<file path="config.mk">
export PLATFORM = asap7
export DESIGN_NAME = mem_arbiter
export DESIGN_NICKNAME = d
export VERILOG_FILES = /design/src/rtl/mem_arbiter_pkg.sv /design/src/rtl/mem_arbiter.sv
export SDC_FILE = /design/constraint.sdc
export NUM_CORES = 1
export LEC_CHECK = 0
export ABC_AREA = 0
export BUFFER_PORTS_ARGS = -buffer_cell BUFx2_ASAP7_75t_R
export CAP_MARGIN = 20
export CORE_ASPECT_RATIO = 1.75
export CORE_MARGIN = 1
export CORE_UTILIZATION = 33
export CORNER = TC
export CTS_CLUSTER_DIAMETER = 25
export DETAILED_ROUTE_END_ITERATION = 8
export PLACE_DENSITY = 0.87
export REMOVE_ABC_BUFFERS = 1
export SYNTH_ARGS = -nofsm -noshare
export SYNTH_HDL_FRONTEND = slang
export SYNTH_SLANG_ARGS = --single-unit
</file>
<file path="constraint.sdc">
# times in ps, capacitances in fF
create_clock -name clk -period 310 [get_ports clk]
set_input_delay 31 -clock clk [delete_from_list [all_inputs] [get_ports clk]]
set_output_delay 31 -clock clk [all_outputs]
set_load 5 [all_outputs]
</file>
<file path="src/rtl/mem_arbiter_pkg.sv">
// Shared definitions for the two-requester memory arbiter and its benches.
//   REQ_A / REQ_B    : requester indices, also the encoding of the last-grant register
//   MAX_LOCK_DEFAULT : default cap on consecutive locked transfers by one requester
//   lock_owner_e     : which requester (if any) currently holds the lock
package mem_arbiter_pkg;

  localparam logic REQ_A = 1'b0;
  localparam logic REQ_B = 1'b1;

  localparam int unsigned MAX_LOCK_DEFAULT = 16;

  typedef enum logic [1:0] {
    LockNone,
    LockA,
    LockB
  } lock_owner_e;

endpackage

</file>
<file path="src/rtl/mem_arbiter.sv">
// Two-requester arbiter in front of a single-port memory with 1-cycle read latency.
// Round-robin between requesters a and b, with an optional lock that lets one requester
// keep the memory for up to MAX_LOCK consecutive transfers.
//
// Ports:
//   clk, rst                      clock; asynchronous active-high reset
//   x_valid/lock/write/wmask/
//   x_wdata/x_addr (x = a, b)     request from requester x
//   x_ready                       x is granted this cycle (transfer = x_valid & x_ready)
//   x_rvalid, x_rdata             read response, one cycle after a read transfer of x
//   mem_valid/write/wmask/
//   mem_wdata/mem_addr            request to the memory, muxed from the granted requester
//   mem_rdata                     read data from the memory, valid one cycle after the read
module mem_arbiter
  import mem_arbiter_pkg::*;
#(
  parameter int unsigned ADDR_WIDTH = 32,
  parameter int unsigned MAX_LOCK   = MAX_LOCK_DEFAULT
) (
  input  logic                  clk,
  input  logic                  rst,

  input  logic                  a_valid,
  input  logic                  a_lock,
  input  logic                  a_write,
  input  logic [3:0]            a_wmask,
  input  logic [31:0]           a_wdata,
  input  logic [ADDR_WIDTH-1:0] a_addr,
  output logic                  a_ready,
  output logic                  a_rvalid,
  output logic [31:0]           a_rdata,

  input  logic                  b_valid,
  input  logic                  b_lock,
  input  logic                  b_write,
  input  logic [3:0]            b_wmask,
  input  logic [31:0]           b_wdata,
  input  logic [ADDR_WIDTH-1:0] b_addr,
  output logic                  b_ready,
  output logic                  b_rvalid,
  output logic [31:0]           b_rdata,

  output logic                  mem_valid,
  output logic                  mem_write,
  output logic [3:0]            mem_wmask,
  output logic [31:0]           mem_wdata,
  output logic [ADDR_WIDTH-1:0] mem_addr,
  input  logic [31:0]           mem_rdata
);

  // Counter holds 0..MAX_LOCK-1 in practice; sized to represent MAX_LOCK itself for the compare.
  localparam int unsigned CntW = $clog2(MAX_LOCK + 1);

  lock_owner_e     owner_q, owner_d;
  logic [CntW-1:0] cnt_q, cnt_d, cnt_inc;
  logic            last_q, last_d;
  logic            rd_pend_a_q, rd_pend_a_d;
  logic            rd_pend_b_q, rd_pend_b_d;

  logic            locked_a, locked_b;
  logic            gnt_a, gnt_b;

  // Grant decision. A lock only counts while its holder keeps valid & lock high; otherwise
  // it is treated as already released and plain round-robin applies.
  always_comb begin
    locked_a = (owner_q == LockA) && a_valid && a_lock;
    locked_b = (owner_q == LockB) && b_valid && b_lock;
    gnt_a    = 1'b0;
    gnt_b    = 1'b0;
    if (!rst) begin
      if (locked_a) begin
        gnt_a = 1'b1;
      end else if (locked_b) begin
        gnt_b = 1'b1;
      end else if (a_valid && b_valid) begin
        if (last_q == REQ_B) begin
          gnt_a = 1'b1;
        end else begin
          gnt_b = 1'b1;
        end
      end else begin
        gnt_a = a_valid;
        gnt_b = b_valid;
      end
    end
  end

  // Next state. A grant always implies a transfer since only valid requesters are granted.
  always_comb begin
    owner_d     = LockNone;
    cnt_d       = '0;
    cnt_inc     = '0;
    last_d      = last_q;
    rd_pend_a_d = gnt_a && !a_write;
    rd_pend_b_d = gnt_b && !b_write;

    if (gnt_a) begin
      last_d = REQ_A;
    end else if (gnt_b) begin
      last_d = REQ_B;
    end

    // Any transfer without lock (or no transfer at all) ends the locked streak.
    if ((gnt_a && a_lock) || (gnt_b && b_lock)) begin
      if ((gnt_a && owner_q == LockA) || (gnt_b && owner_q == LockB)) begin
        cnt_inc = cnt_q + CntW'(1);
      end else begin
        cnt_inc = CntW'(1);
      end
      // Forced release: last_d points at the holder, so the other side wins a contest next.
      if (cnt_inc == CntW'(MAX_LOCK)) begin
        owner_d = LockNone;
        cnt_d   = '0;
      end else begin
        owner_d = gnt_a ? LockA : LockB;
        cnt_d   = cnt_inc;
      end
    end
  end

  always_ff @(posedge clk or posedge rst) begin
    if (rst) begin
      owner_q     <= LockNone;
      cnt_q       <= '0;
      last_q      <= REQ_B;
      rd_pend_a_q <= 1'b0;
      rd_pend_b_q <= 1'b0;
    end else begin
      owner_q     <= owner_d;
      cnt_q       <= cnt_d;
      last_q      <= last_d;
      rd_pend_a_q <= rd_pend_a_d;
      rd_pend_b_q <= rd_pend_b_d;
    end
  end

  // Outputs. Pending flags are cleared asynchronously by rst, so responses are silent in reset.
  always_comb begin
    a_ready   = gnt_a;
    b_ready   = gnt_b;
    mem_valid = gnt_a || gnt_b;
    mem_write = 1'b0;
    mem_wmask = '0;
    mem_wdata = '0;
    mem_addr  = '0;
    if (gnt_a) begin
      mem_write = a_write;
      mem_wmask = a_wmask;
      mem_wdata = a_wdata;
      mem_addr  = a_addr;
    end else if (gnt_b) begin
      mem_write = b_write;
      mem_wmask = b_wmask;
      mem_wdata = b_wdata;
      mem_addr  = b_addr;
    end
    a_rvalid = rd_pend_a_q;
    b_rvalid = rd_pend_b_q;
    a_rdata  = rd_pend_a_q ? mem_rdata : '0;
    b_rdata  = rd_pend_b_q ? mem_rdata : '0;
  end

endmodule

</file>
Word level (Yosys, flattened, before mapping)

Index checks and enable logic that the tools add are counted.

Register bits after elaboration: 10
Latch bits: 0
Memory bits (writable): 0
Memories: 0
Output and inout bits: 138
Input bits: 176
Memory bits (read-only): 0
Word-level logic and storage cells: 55

Muxes and demuxes: 29
Div/mod/pow operators: 0
Add/sub/neg operators: 1
Reduce and logical (&&, ||, !) cells: 17
Equality and inequality tests: 3
$mul: 0
Magnitude comparators: 0
Bitwise gates (word level): 0
Shift operators: 0

Operator list:

| kind                  | count |
|---|---|
| $mux W32              | 6 |
| $mux W5               | 4 |
| $mux W1               | 14 |
| $logic_and A1 B1 Y1   | 11 |
| $mux W4               | 2 |
| $mux W2               | 3 |
| $add A5 B1 Y5 const B | 1 |
| $eq A5 B5 Y1 const B  | 1 |
| $logic_or A1 B1 Y1    | 3 |
| $eq A2 B1 Y1 const B  | 1 |
| $eq A2 B2 Y1 const B  | 1 |
| $logic_not A1 Y1      | 2 |
| $reduce_bool A2 Y1    | 1 |

Depth between registers and ports, before layout

Gate-level depths: netlist (run 1).

Word-level depth: 13
Depth in mapped cells: 6
Gate-level depth less buffers: 4

Worst setup path before layout (run 1)

No wires, ideal clock.

Kind: reg-to-output
Start point: register owner_q[1]
End point: output mem_wdata[26]
Data required time: 279.0 ps
Path slack: 55.8 ps
Stages on the path, launching flop included: 7
Arrival time: 223.2 ps
Path buffers: 2
Path through: DFFASRHQNx1 INVx2 AND4x1 OA21x2 BUFx12f BUFx12f AO22x2

Cells in the longest elaborated chain, start to end: 8
Elaborated cells on any way between the ends: 14
Classes of those cells: 2 x eq/ne; 8 x mux; 4 x reduce/logical

Ends and longest elaborated chain:

| item                             | line               | source |
|---|---|---|
| start, declared                  | mem_arbiter.sv:54  | `lock_owner_e owner_q, owner_d;` |
| start signal, assigned           | mem_arbiter.sv:123 | `owner_q <= LockNone;` |
| start signal, assigned           | mem_arbiter.sv:129 | `owner_q <= owner_d;` |
| $eq A2 B2 Y1                     | mem_arbiter.sv:67  | `locked_b = (owner_q == LockB) && b_valid && b_lock;` |
| $logic_and A1 B1 Y1 (2 in a row) | mem_arbiter.sv:67  |  |
| $mux W1                          | mem_arbiter.sv:73  | `end else if (locked_b) begin` |
| $mux W1 *                        | mem_arbiter.sv:71  | `if (locked_a) begin` |
| $mux W1 *                        | mem_arbiter.sv:70  | `if (!rst) begin` |
| via b_ready                      | mem_arbiter.sv:39  | `output logic b_ready,` |
| $mux W32 *                       | mem_arbiter.sv:151 | `end else if (gnt_b) begin` |
| $mux W32 *                       | mem_arbiter.sv:146 | `if (gnt_a) begin` |
| end, declared                    | mem_arbiter.sv:46  | `output logic [31:0] mem_wdata,` |

Mark *: on every way through the listed nets, which the timed path passes. The rest lies on a longest branch.

Final worst setup path (run 1)

Start point: register owner_q[1]
End point: output mem_wmask[3]

Cells in the longest elaborated chain, start to end: 8
Elaborated cells on any way between the ends: 14
Classes of those cells: 2 x eq/ne; 8 x mux; 4 x reduce/logical

Ends and longest elaborated chain:

| item                             | line               | source |
|---|---|---|
| $eq A2 B2 Y1                     | mem_arbiter.sv:67  |  |
| $logic_and A1 B1 Y1 (2 in a row) | mem_arbiter.sv:67  |  |
| $mux W1                          | mem_arbiter.sv:73  |  |
| $mux W1                          | mem_arbiter.sv:71  |  |
| $mux W1                          | mem_arbiter.sv:70  |  |
| $mux W4                          | mem_arbiter.sv:151 |  |
| $mux W4 *                        | mem_arbiter.sv:146 |  |
| end, declared                    | mem_arbiter.sv:45  | `output logic [3:0] mem_wmask,` |

Mark *: on every way between the ends. The rest lies on a longest branch, timed or not.

==> results.md, run 1 <==
* Status: complete, but fails checks
* Violations in the final reports: negative setup slack
* Core ar. at 82.1 um^2
* Period utilisation layout at 1.06
* Worst path required time at 279 ps
* Least-Margin Pin Slew at 78.7 ps
* Cell taking the most area after synthesis: AO22x2
* Crit path DAT at 297 ps
* Static Leak at 69.4 nW
* Area of the multi-input gates at 20.4 um^2
* Port Buffers at 313
* Slowest cell on crit path: DFFASRHQNx1
* Buffer and inverter count on the worst path at 3
* Power density cells at 5030 nW/um^2
* TNS Setup at -871 ps
* Worst Slack Setup Final at -18.3 ps
* All-Layer GR Usage at 0.136
* Post-layout util at 0.720
* HPWL after detailed placement at 1320 um
* Worst hold path class: primary input to asynchronous set/reset pin
* Register area share after synthesis at 0.135
* FF-to-FF Start: owner_q[0]
* First drt pass iteration count at 4
* Worst skew pair latency at 48 ps
* Die X at 8.98 um
* Async set-reset flop share out of synthesis at 1.00
* Worst reg2reg path depth at 6
* Fillers at 368
* Critical R2R Capture: a_rvalid
* Unrepaired setup endpoints after global routing: yes
* Period minus WS final at 328 ps
* Vias at 3,903
* Layout Skew at 1.51 ps
* Placer Congestion at 0.623
* Slew Viols, Final at 0
* Critical path, cell by cell: BUFx3, OA31x2, OA21x2, BUFx12f, AO22x2, BUFx6f
* Largest cells by area after synthesis: AO22x2, AND2x2, DFFASRHQNx1
* Register Area at 3.79 um^2
* H-Tree Depth at 1
* Placed cell areas at 51.3 um^2
* IO Pins at 314
* CP top delay family: compound AO/OA/AOI/OAI gates
* Final ANT Viol Nets at 0
* #FFs+latches synth at 10
* Synthesis warning total at 1
* DRC violations left at 0
* Area Overhead vs Synth at 110%
* Hold_ws at 10.8 ps
* Max Cap Violations at 0
* Crit path depth at 6
* Syn Area/Cell at 0.129 um^2
* CTS tree: built
* Share of cells above drive strength 1 at 0.916
* Final Cell Area at 59.1 um^2
* Clk slew on worst S/H paths at 15 ps
* Via density at 6.17
* Synthesized cell area at 28.2 um^2
* Crit Path Max Fanout at 31
* Num CTS Buffers at 3
* Antenna cells at 0
* Largest net degree at the start of global routing at 52
* Clock sink count at 10
* Post-synth top cells: AND2x2, AO22x2, BUFx6f
* Highest ir drop seen on vdd at 1.56 mV
* Total Routed Length at 1610 um
* Non-Filler Instances at 633
* # rows at 44
* Placed cells at 614
* Starting Density at 0.343
* Max Buffers Root-to-Sink at 2
* Max Freq at 3050 MHz
* Biggest cell delay along the critical path at 69 ps
* Vias in the first global route at 3,796
* Die H at 14.2 um
* Reg-to-reg slack, setup at 65 ps
* Post-DR wirelength/cell at 2.54 um
* Netlist cell types at 26
* Critical path capture point type: output port
* Global-route wire length before repair at 2090 um
* Final setup fails at 70
* Ys flop type: DFFASRHQNx1
* Total grt overflow at 0
* Rel. slew slack at 0.754
* Synth Instances at 219
* # nets final at 723
* Synth top area share at 0.352
* Total die area at 128 um^2
* Fin. Hold Viols at 0
* Critical Path Start Type: register
* CTS root buffer: BUFx4
* DR iter-0 viols at 77
* Critical path type: register to output port
timing repair:
action                                  CTS  global route
pin swaps                                 1             3
setup buffers                             5             4
hold buffers                              1             0
cloned                                    0             6
endpoints found under the hold margin    10             0
resized for setup                       116           105
endpoints found under the setup margin   71            71
layout by cell type, fill, tap and decap left out, types with 2 or more instances in the layout:
cell type	netlist	layout
AND2x2	68	68
AND3x1	4	4
AND4x1	3	3
AO22x2	68	69
BUFx12f	5	5
BUFx2	6	244
BUFx3	0	16
BUFx4	0	4
BUFx6f	11	68
DFFASRHQNx1	10	10
INVx1	9	9
INVx2	2	2
NAND2x1	3	3
OA211x2	6	6
OA21x2	5	5
OA31x2	2	2
OR2x2	3	3
OR3x1	4	4
TIEHIx1	1	10
how the worst max path moves through the flow:
stage,start,to
after floorplan,owner_q[0],mem_write
final,owner_q[1],mem_wmask[3]
after detailed placement,owner_q[0],mem_wdata[9]
after global placement,owner_q[0],mem_wdata[8]
after global routing,owner_q[0],mem_wmask[2]
after CTS,owner_q[1],mem_write
metrics by stage:
step	worst slack (ps)	total power [mW]
after floorplan	-26.3	0.134
after global placement	24.0	0.216
after detailed placement	17.2	0.217
after CTS	-12.7	0.270
after global routing	-21.5	0.305
final	-18.3	0.297
per-layer routing:
layer  vias to the layer above  routed length, um  global-route usage
M7                           -                  0                   0
M6                           0                  0                   0
M2                        1899                437               0.231
M3                         445                701               0.254
M1                        1447                  -                   -
M5                           0                113              0.0600
M4                         112                357               0.131
cells by family after synthesis:
| kind of cell | synth area share |
|---|---|
| buffers and inverters | 0.141 |
| AOI/OAI and AO/OA | 0.452 |
| and+or+nand+nor | 0.266 |
| xor gates and xnor gates | 0.00570 |
| other | 0.00155 |
| DFF | 0.135 |
area by class of cell:
cell class,count,share of cell area
Clock buffer,3,0.00518
Inverter,12,0.0104
Multi-Input combinational cell,174,0.345
Sequential cell,10,0.0641
Tap cell,88,0.0434
Tie cell,10,0.00740
Timing Repair Buffer,336,0.525
power breakdown:
| part | leakage, nW | switching (mW) | total [mW] | internal [mW] |
|---|---|---|---|---|
| combinational | 67.5 | 0.113 | 0.240 | 0.126 |
| sequential | 1.49 | 0.00159 | 0.0270 | 0.0254 |
| clock | 0.358 | 0.0132 | 0.0306 | 0.0174 |
state kept, by name, indices dropped and copies added, names as in the netlist:
signal / count
cnt_q: 5
b_rvalid: 1
last_q: 1
a_rvalid: 1
owner_q: 2
worst register-to-register path, stage delays in order, from the launching register on:
cell and delay [ps]:
DFFASRHQNx1 65, INVx2 21, OA31x2 34, OA21x2 34, BUFx6f 30, BUFx3 24
AND2x2 20
No activity file was read; power rests on OpenSTA's default activity.
==> inputs of run 2 (changes only) <==
--- a/config.mk
+++ b/config.mk
@@ -8,13 +8,12 @@
 export ABC_AREA = 0
 export BUFFER_PORTS_ARGS = -buffer_cell BUFx2_ASAP7_75t_R
 export CAP_MARGIN = 20
-export CORE_ASPECT_RATIO = 1.75
 export CORE_MARGIN = 1
-export CORE_UTILIZATION = 33
+export CORE_UTILIZATION = 25
 export CORNER = TC
 export CTS_CLUSTER_DIAMETER = 25
 export DETAILED_ROUTE_END_ITERATION = 8
-export PLACE_DENSITY = 0.87
+export PLACE_DENSITY = 0.7
 export REMOVE_ABC_BUFFERS = 1
 export SYNTH_ARGS = -nofsm -noshare
 export SYNTH_HDL_FRONTEND = slang
==> run 2 against run 1 <==
Effect of this change:
- the run still ends with negative setup slack unresolved
- via count down 4.9%
- combinational power shrank 6%
- non-clock buffer count fell by 9
- critical path depth did not move
- clock skew is 1.3 ps higher
- sequential power barely moved
- fmax is 2.4% higher
- worst hold slack better by 4.7 ps
- first-iteration DRC count shrank 34%
- sequential cell count did not move
- design area shrank 3.0%
==> results.md, run 2 (same netlist as run 1, synthesis figures left out) <==
* Hold_ws at 15.5 ps (+4.66 ps)
* Final ANT Viol Nets at 0 (unchanged)
* Number of flip-flops in the largest register at 5 (unchanged)
* CTS tree: built
* Max Cap Violations at 0 (unchanged)
* Port Buffers at 313 (unchanged)
* Critical path type: register to output port
* All-Layer GR Usage at 0.0975 (-0.0390)
* Power, Total at 0.287 mW (-3.4%)
* Clk slew on worst S/H paths at 21 ps (+6 ps)
* Commonest non-fill, non-tap cell in the layout: BUFx2
* Fin. Hold Viols at 0 (unchanged)
* Vias at 3,711 (-4.9%)
* Die X at 12.6 um (+40%)
* Critical Path Source: owner_q[1]
* Via density at 6.03 (-2.1%)
* Slew Viols, Final at 0 (unchanged)
* Num CTS Buffers at 3 (unchanged)
* Violations in the final reports: negative setup slack
* Share of cells above drive strength 1 at 0.912 (-0.00312)
* Die H at 12.6 um (-11%)
* Worst Slack Setup Final at -10.6 ps (+7.70 ps)
* Post-DR wirelength/cell at 2.24 um (-12%)
* Antenna cells at 0 (unchanged)
* Internal power at 0.164 mW (-2.9%)
* DRC violations left at 0 (unchanged)
* Least-Margin Pin Slew at 75.0 ps (-3.74 ps)
* Unrepaired setup endpoints after global routing: yes
* Starting Density at 0.253 (-0.0902)
* Switching pwr at 0.123 mW (-4.0%)
* Total Routed Length at 1380 um (-14%)
* Worst path required time at 279 ps (about the same)
* Sequential share of power at 0.095 (+0.004)
* Global-route wire length before repair at 2010 um (-4.0%)
* Static Leak at 66.4 nW (-4.3%)
* Combinational Power Share at 0.787 (-0.019)
* Core ar. at 111 um^2 (+36%)
* Crit path DAT at 290 ps (-8 ps)
* Vias in the first global route at 3,759 (-0.97%)
* Worst hold path class: primary input to asynchronous set/reset pin
* Highest ir drop seen on vdd at 1.54 mV (-1.1%)
* Critical path capture point type: output port
* Reg-to-reg slack, setup at 66 ps (about the same)
* IO Pins at 314 (unchanged)
* # rows at 39 (-11%)
* Total die area at 159 um^2 (+25%)
* M2 wire length at 395 um (-9.6%)
* Final setup fails at 70 (unchanged)
* CTS root buffer: BUFx2
* H-Tree Depth at 1 (unchanged)
* First drt pass iteration count at 4 (unchanged)
* Period utilisation layout at 1.03 (-0.0248)
* Clock share of power at 0.118 (+0.015)
* Largest net degree at the start of global routing at 42 (-19%)
* Critical R2R Capture: last_q
* Rel. slew slack at 0.766 (+0.0117)
* Biggest regs: cnt_q: 5 flops, owner_q: 2 flops
* Crit Path Max Fanout at 18 (-42%)
* Placer Congestion at 0.608 (-2.5%)
* Max Freq at 3120 MHz (+2.4%)
* Sw frac at 0.428 (-0.00294)
* Area Overhead vs Synth at 104%
* # nets final at 714 (-1.2%)
* Period minus WS final at 321 ps (-7.70 ps)
* Reg with most FFs: cnt_q
* Status: complete, but fails checks
* Max Buffers Root-to-Sink at 2 (unchanged)
* M3 WL post-DR at 587 um (-16%)
* Critical Path Start Type: register
* Clock sink count at 10 (unchanged)
* FF-to-FF Start: owner_q[1]
* Layout Skew at 2.79 ps (+1.28 ps)
* Worst skew pair latency at 40 ps (-8 ps)
* Top layer in use: M5
* DR iter-0 viols at 51 (-34%)
* Worst reg2reg path depth at 6 (unchanged)
* HPWL after detailed placement at 1200 um (-9.3%)
* Commonest non-fill, non-tap cells in the layout: BUFx2, BUFx6f, AND2x2, AO22x2
* Routed wl M4 at 266 um (-25%)
* Power density cells at 5010 nW/um^2 (-0.39%)
* Fillers at 551 (+50%)
* Total grt overflow at 0 (unchanged)
[run 2: stage by stage]
step | area, um^2 | util | cells | setup TNS [ps] | setup WS (ps)
floorplan | 25.2 | - | 206 | -1312 | -26.3
global placement | 51.1 | 0.459 | 605 | 0 | 26.0
detailed placement | 51.1 | 0.459 | 605 | 0 | 23.5
CTS | 54.3 | 0.487 | 613 | -220 | -9.37
global route | 57.3 | 0.515 | 615 | -1093 | -19.7
finish | 57.3 | 0.515 | 615 | -454 | -10.6
[run 2: worst max-delay path, cell delays in order, from the launching register on]
cell and delay [ps]:
DFFASRHQNx1 72, BUFx3 28, OA31x2 25, OA21x2 37, BUFx6f 30, AO22x2 33
BUFx6f 21
[run 2: what timing repair did]
item                                    4_1_cts  5_1_grt
resized for setup                           103      110
setup buffers                                 3        1
pin swaps                                     2        1
hold endpoints to repair                      9        0
hold buffers                                  1        0
endpoints found under the setup margin       71       70
cloned                                        0        1
[run 2: worst max path at each step]
stage          slack, ps            end  cells past startpoint
4_1_cts               -9  mem_wdata[20]                      6
6_report             -11   mem_addr[29]                      6
2_1_floorplan        -26      mem_write                      4
3_5_place_dp          23   mem_wdata[8]                      6
5_1_grt              -20    mem_addr[9]                      6
3_3_place_gp          26    mem_addr[3]                      6
[run 2: cell type report]
cell class                      instances  area (um^2)  area share
Multi-Input combinational cell        174         20.4       0.355
Sequential cell                        10         3.79      0.0661
Tap cell                               78         2.27      0.0397
Tie cell                               10        0.437     0.00763
Timing Repair Buffer                  327         29.5       0.514
Clock buffer                            4        0.394     0.00686
Inverter                               12        0.612      0.0107
[run 2: routing by layer]
layer	track usage	vias up
M5	0.0492	0
M3	0.182	413
M2	0.163	1714
M1	-	1430
M7	0	-
M6	0	0
M4	0.0905	154
[run 2: power by group through the flow]
stage / combinational (mW) / clock [mW] / sequential (mW)
floorplan: 0.106 / 0 / 0.0279
global placement: 0.188 / 0 / 0.0280
detailed placement: 0.189 / 0 / 0.0281
CTS: 0.207 / 0.0343 / 0.0272
global route: 0.233 / 0.0358 / 0.0273
finish: 0.226 / 0.0340 / 0.0272
==> inputs of run 3 (changes only) <==
--- a/config.mk
+++ b/config.mk
@@ -9,11 +9,11 @@
 export BUFFER_PORTS_ARGS = -buffer_cell BUFx2_ASAP7_75t_R
 export CAP_MARGIN = 20
 export CORE_MARGIN = 1
-export CORE_UTILIZATION = 25
+export CORE_UTILIZATION = 33
 export CORNER = TC
 export CTS_CLUSTER_DIAMETER = 25
 export DETAILED_ROUTE_END_ITERATION = 8
-export PLACE_DENSITY = 0.7
+export PLACE_DENSITY = 0.87
 export REMOVE_ABC_BUFFERS = 1
 export SYNTH_ARGS = -nofsm -noshare
 export SYNTH_HDL_FRONTEND = slang
==> run 3 against run 2 <==
Effect of this change:
- the run still ends with negative setup slack unresolved
- die area fell by 21%
- sequential cell count unchanged
- fmax down 0.28%
- clock-buffer cell count shrank 1
- routed wire length increased by 2.5%
- non-clock buffer count is 2 higher
- design area fell by 1.3%
- sequential share of layout area grew 0.090 points
- final cell count fell by 1.8%
==> results.md, run 3 (same netlist as run 1, synthesis figures left out) <==
* Status: complete, but fails checks
* Violations in the final reports: negative setup slack
* Switching pwr at 0.122 mW (-1.2%)
* Worst hold path class: primary input to asynchronous set/reset pin
* Placer Congestion at 0.672 (+11%)
* Final setup fails at 70 (unchanged)
* Number of flip-flops in the largest register at 5 (unchanged)
* Slew Viols, Final at 0 (unchanged)
* Die H at 11.2 um (-11%)
* Via density at 6.21 (+3.0%)
* Max Cap Violations at 0 (unchanged)
* Fin. Hold Viols at 0 (unchanged)
* Post-layout util at 0.692 (+0.177)
* Final ANT Viol Nets at 0 (unchanged)
* DRC violations left at 0 (unchanged)
* Worst Slack Setup Final at -11.5 ps (-0.909 ps)
* Sw frac at 0.444 (+0.0154)
* All-Layer GR Usage at 0.124 (+0.0262)
* Die X at 11.2 um (-11%)
* Port Buffers at 313 (unchanged)
* Power, Total at 0.274 mW (-4.6%)
* Sequential share of power at 0.099 (+0.004)
* Period minus WS final at 322 ps (+0.909 ps)
* Max Buffers Root-to-Sink at 2 (unchanged)
* # nets final at 716 (+0.28%)
* Clock sink count at 10 (unchanged)
* Share of cells above drive strength 1 at 0.913 (about the same)
* Total Routed Length at 1410 um (+2.5%)
* Biggest regs: cnt_q: 5 flops, owner_q: 2 flops
* Clk slew on worst S/H paths at 18 ps (-3 ps)
* Largest net degree at the start of global routing at 52 (+24%)
* Crit path DAT at 291 ps (about the same)
* Unrepaired setup endpoints after global routing: yes
* DR iter-0 viols at 72 (+41%)
* Clock share of power at 0.079 (-0.039)
* Power density cells at 4850 nW/um^2 (-3.3%)
* CTS Hold Buffers Added at 0 (-1)
* Critical path type: register to output port
* Area Overhead vs Synth at 101%
* Worst skew pair latency at 39 ps (about the same)
* Num CTS Buffers at 3 (unchanged)
* # rows at 33 (-15%)
* Routed wl M4 at 295 um (+11%)
* Commonest non-fill, non-tap cells in the layout: BUFx2, AND2x2, AO22x2, BUFx6f, BUFx3
* M2 wire length at 353 um (-11%)
* Global-route wire length before repair at 1960 um (-2.5%)
* Reg with most FFs: cnt_q
* Max Freq at 3110 MHz (-0.28%)
* M3 WL post-DR at 608 um (+3.6%)
* Core ar. at 81.8 um^2 (-27%)
* Commonest non-fill, non-tap cell in the layout: BUFx2
* Internal power at 0.152 mW (-7.2%)
* Critical path capture point type: output port
* Combinational Power Share at 0.822 (+0.035)
* IO Pins at 314 (unchanged)
* Crit Path Max Fanout at 25 (+7)
* Total die area at 126 um^2 (-21%)
* Vias in the first global route at 3,874 (+3.1%)
* Layout Skew at 2.88 ps (+0.0925 ps)
* Highest ir drop seen on vdd at 1.42 mV (-7.5%)
* Critical Path Start Type: register
* Static Leak at 65.4 nW (-1.5%)
* HPWL after detailed placement at 1160 um (-2.8%)
* Worst path required time at 279 ps (about the same)
* Total grt overflow at 0 (unchanged)
* First drt pass iteration count at 3 (-1)
* Reg-to-reg slack, setup at 69 ps (+2 ps)
* CTS root buffer: BUFx2
* CTS tree: built
* Least-Margin Pin Slew at 70.7 ps (-4.30 ps)
* Starting Density at 0.344 (+0.0916)
* Antenna cells at 0 (unchanged)
* Post-DR wirelength/cell at 2.34 um (+4.3%)
* Period utilisation layout at 1.04 (+0.00293)
* H-Tree Depth at 1 (unchanged)
* Vias at 3,753 (+1.1%)
* Rel. slew slack at 0.779 (+0.0134)
==> run 3: final timing paths <==
path,from,endpoint,depth (start not counted)
worst max register to register,owner_q[0],cnt_q[1],6
worst min register to register,last_q,last_q,2
max in group asynchronous,rst,last_q,2
worst max-delay path,owner_q[1],mem_write,6
worst min-delay path,rst,cnt_q[4],2
min in group clk,b_write,b_rvalid,3
==> run 3: metal layers <==
layer  vias up  share of wire  GRT usage
M1        1433              -          -
M2        1736           0.25      0.187
M3         410           0.43      0.238
M4         174           0.21      0.121
M5           0           0.11     0.0694
M6           0              0          0
M7           -              0          0
==> run 3: repair_timing <==
| item | in CTS | in global routing |
|---|---|---|
| gates cloned | 0 | 1 |
| endpoints found under the setup margin | 70 | 71 |
| resized for setup | 132 | 59 |
| hold endpoints to repair | 0 | 0 |
| setup buffers | 4 | 5 |
| pin swaps | 9 | 5 |
==> run 3: metrics by stage <==
step           area [um^2]  std cells  setup TNS, ps  hold WS (ps)  worst slack, ps
6_report              56.6        604           -536         0.782            -11.5
4_1_cts               54.4        598           -502         0.693            -14.0
2_1_floorplan         25.2        206          -1312          15.9            -26.3
3_5_place_dp          50.6        591              0          45.3             19.9
3_3_place_gp          50.6        591              0          45.1             24.4
5_1_grt               56.6        604          -1031         0.924            -21.0
==> run 3: cell type report <==
cell class	count	area [um^2]
clock buffers	3	0.219
fillers	390	25.2
inverters	12	0.612
multi-input cells	174	20.4
flip-flops and latches	10	3.79
well taps	66	1.92
tie cells	10	0.437
repair buffers	329	29.2
==> run 3: critical path, cell delays in order (launching register included) <==
cell and delay (ps):
DFFASRHQNx1 70, BUFx3 28, OA31x2 25, OA21x2 35, BUFx10 34, AO22x1 28
BUFx2 28
==> run 3: power groups by stage <==
stage               logic [mW]  registers (mW)  clock network [mW]
CTS                      0.210          0.0274              0.0219
floorplan                0.106          0.0279                   0
finish                   0.225          0.0272              0.0217
global route             0.231          0.0273              0.0228
global placement         0.185          0.0281                   0
detailed placement       0.187          0.0281                   0
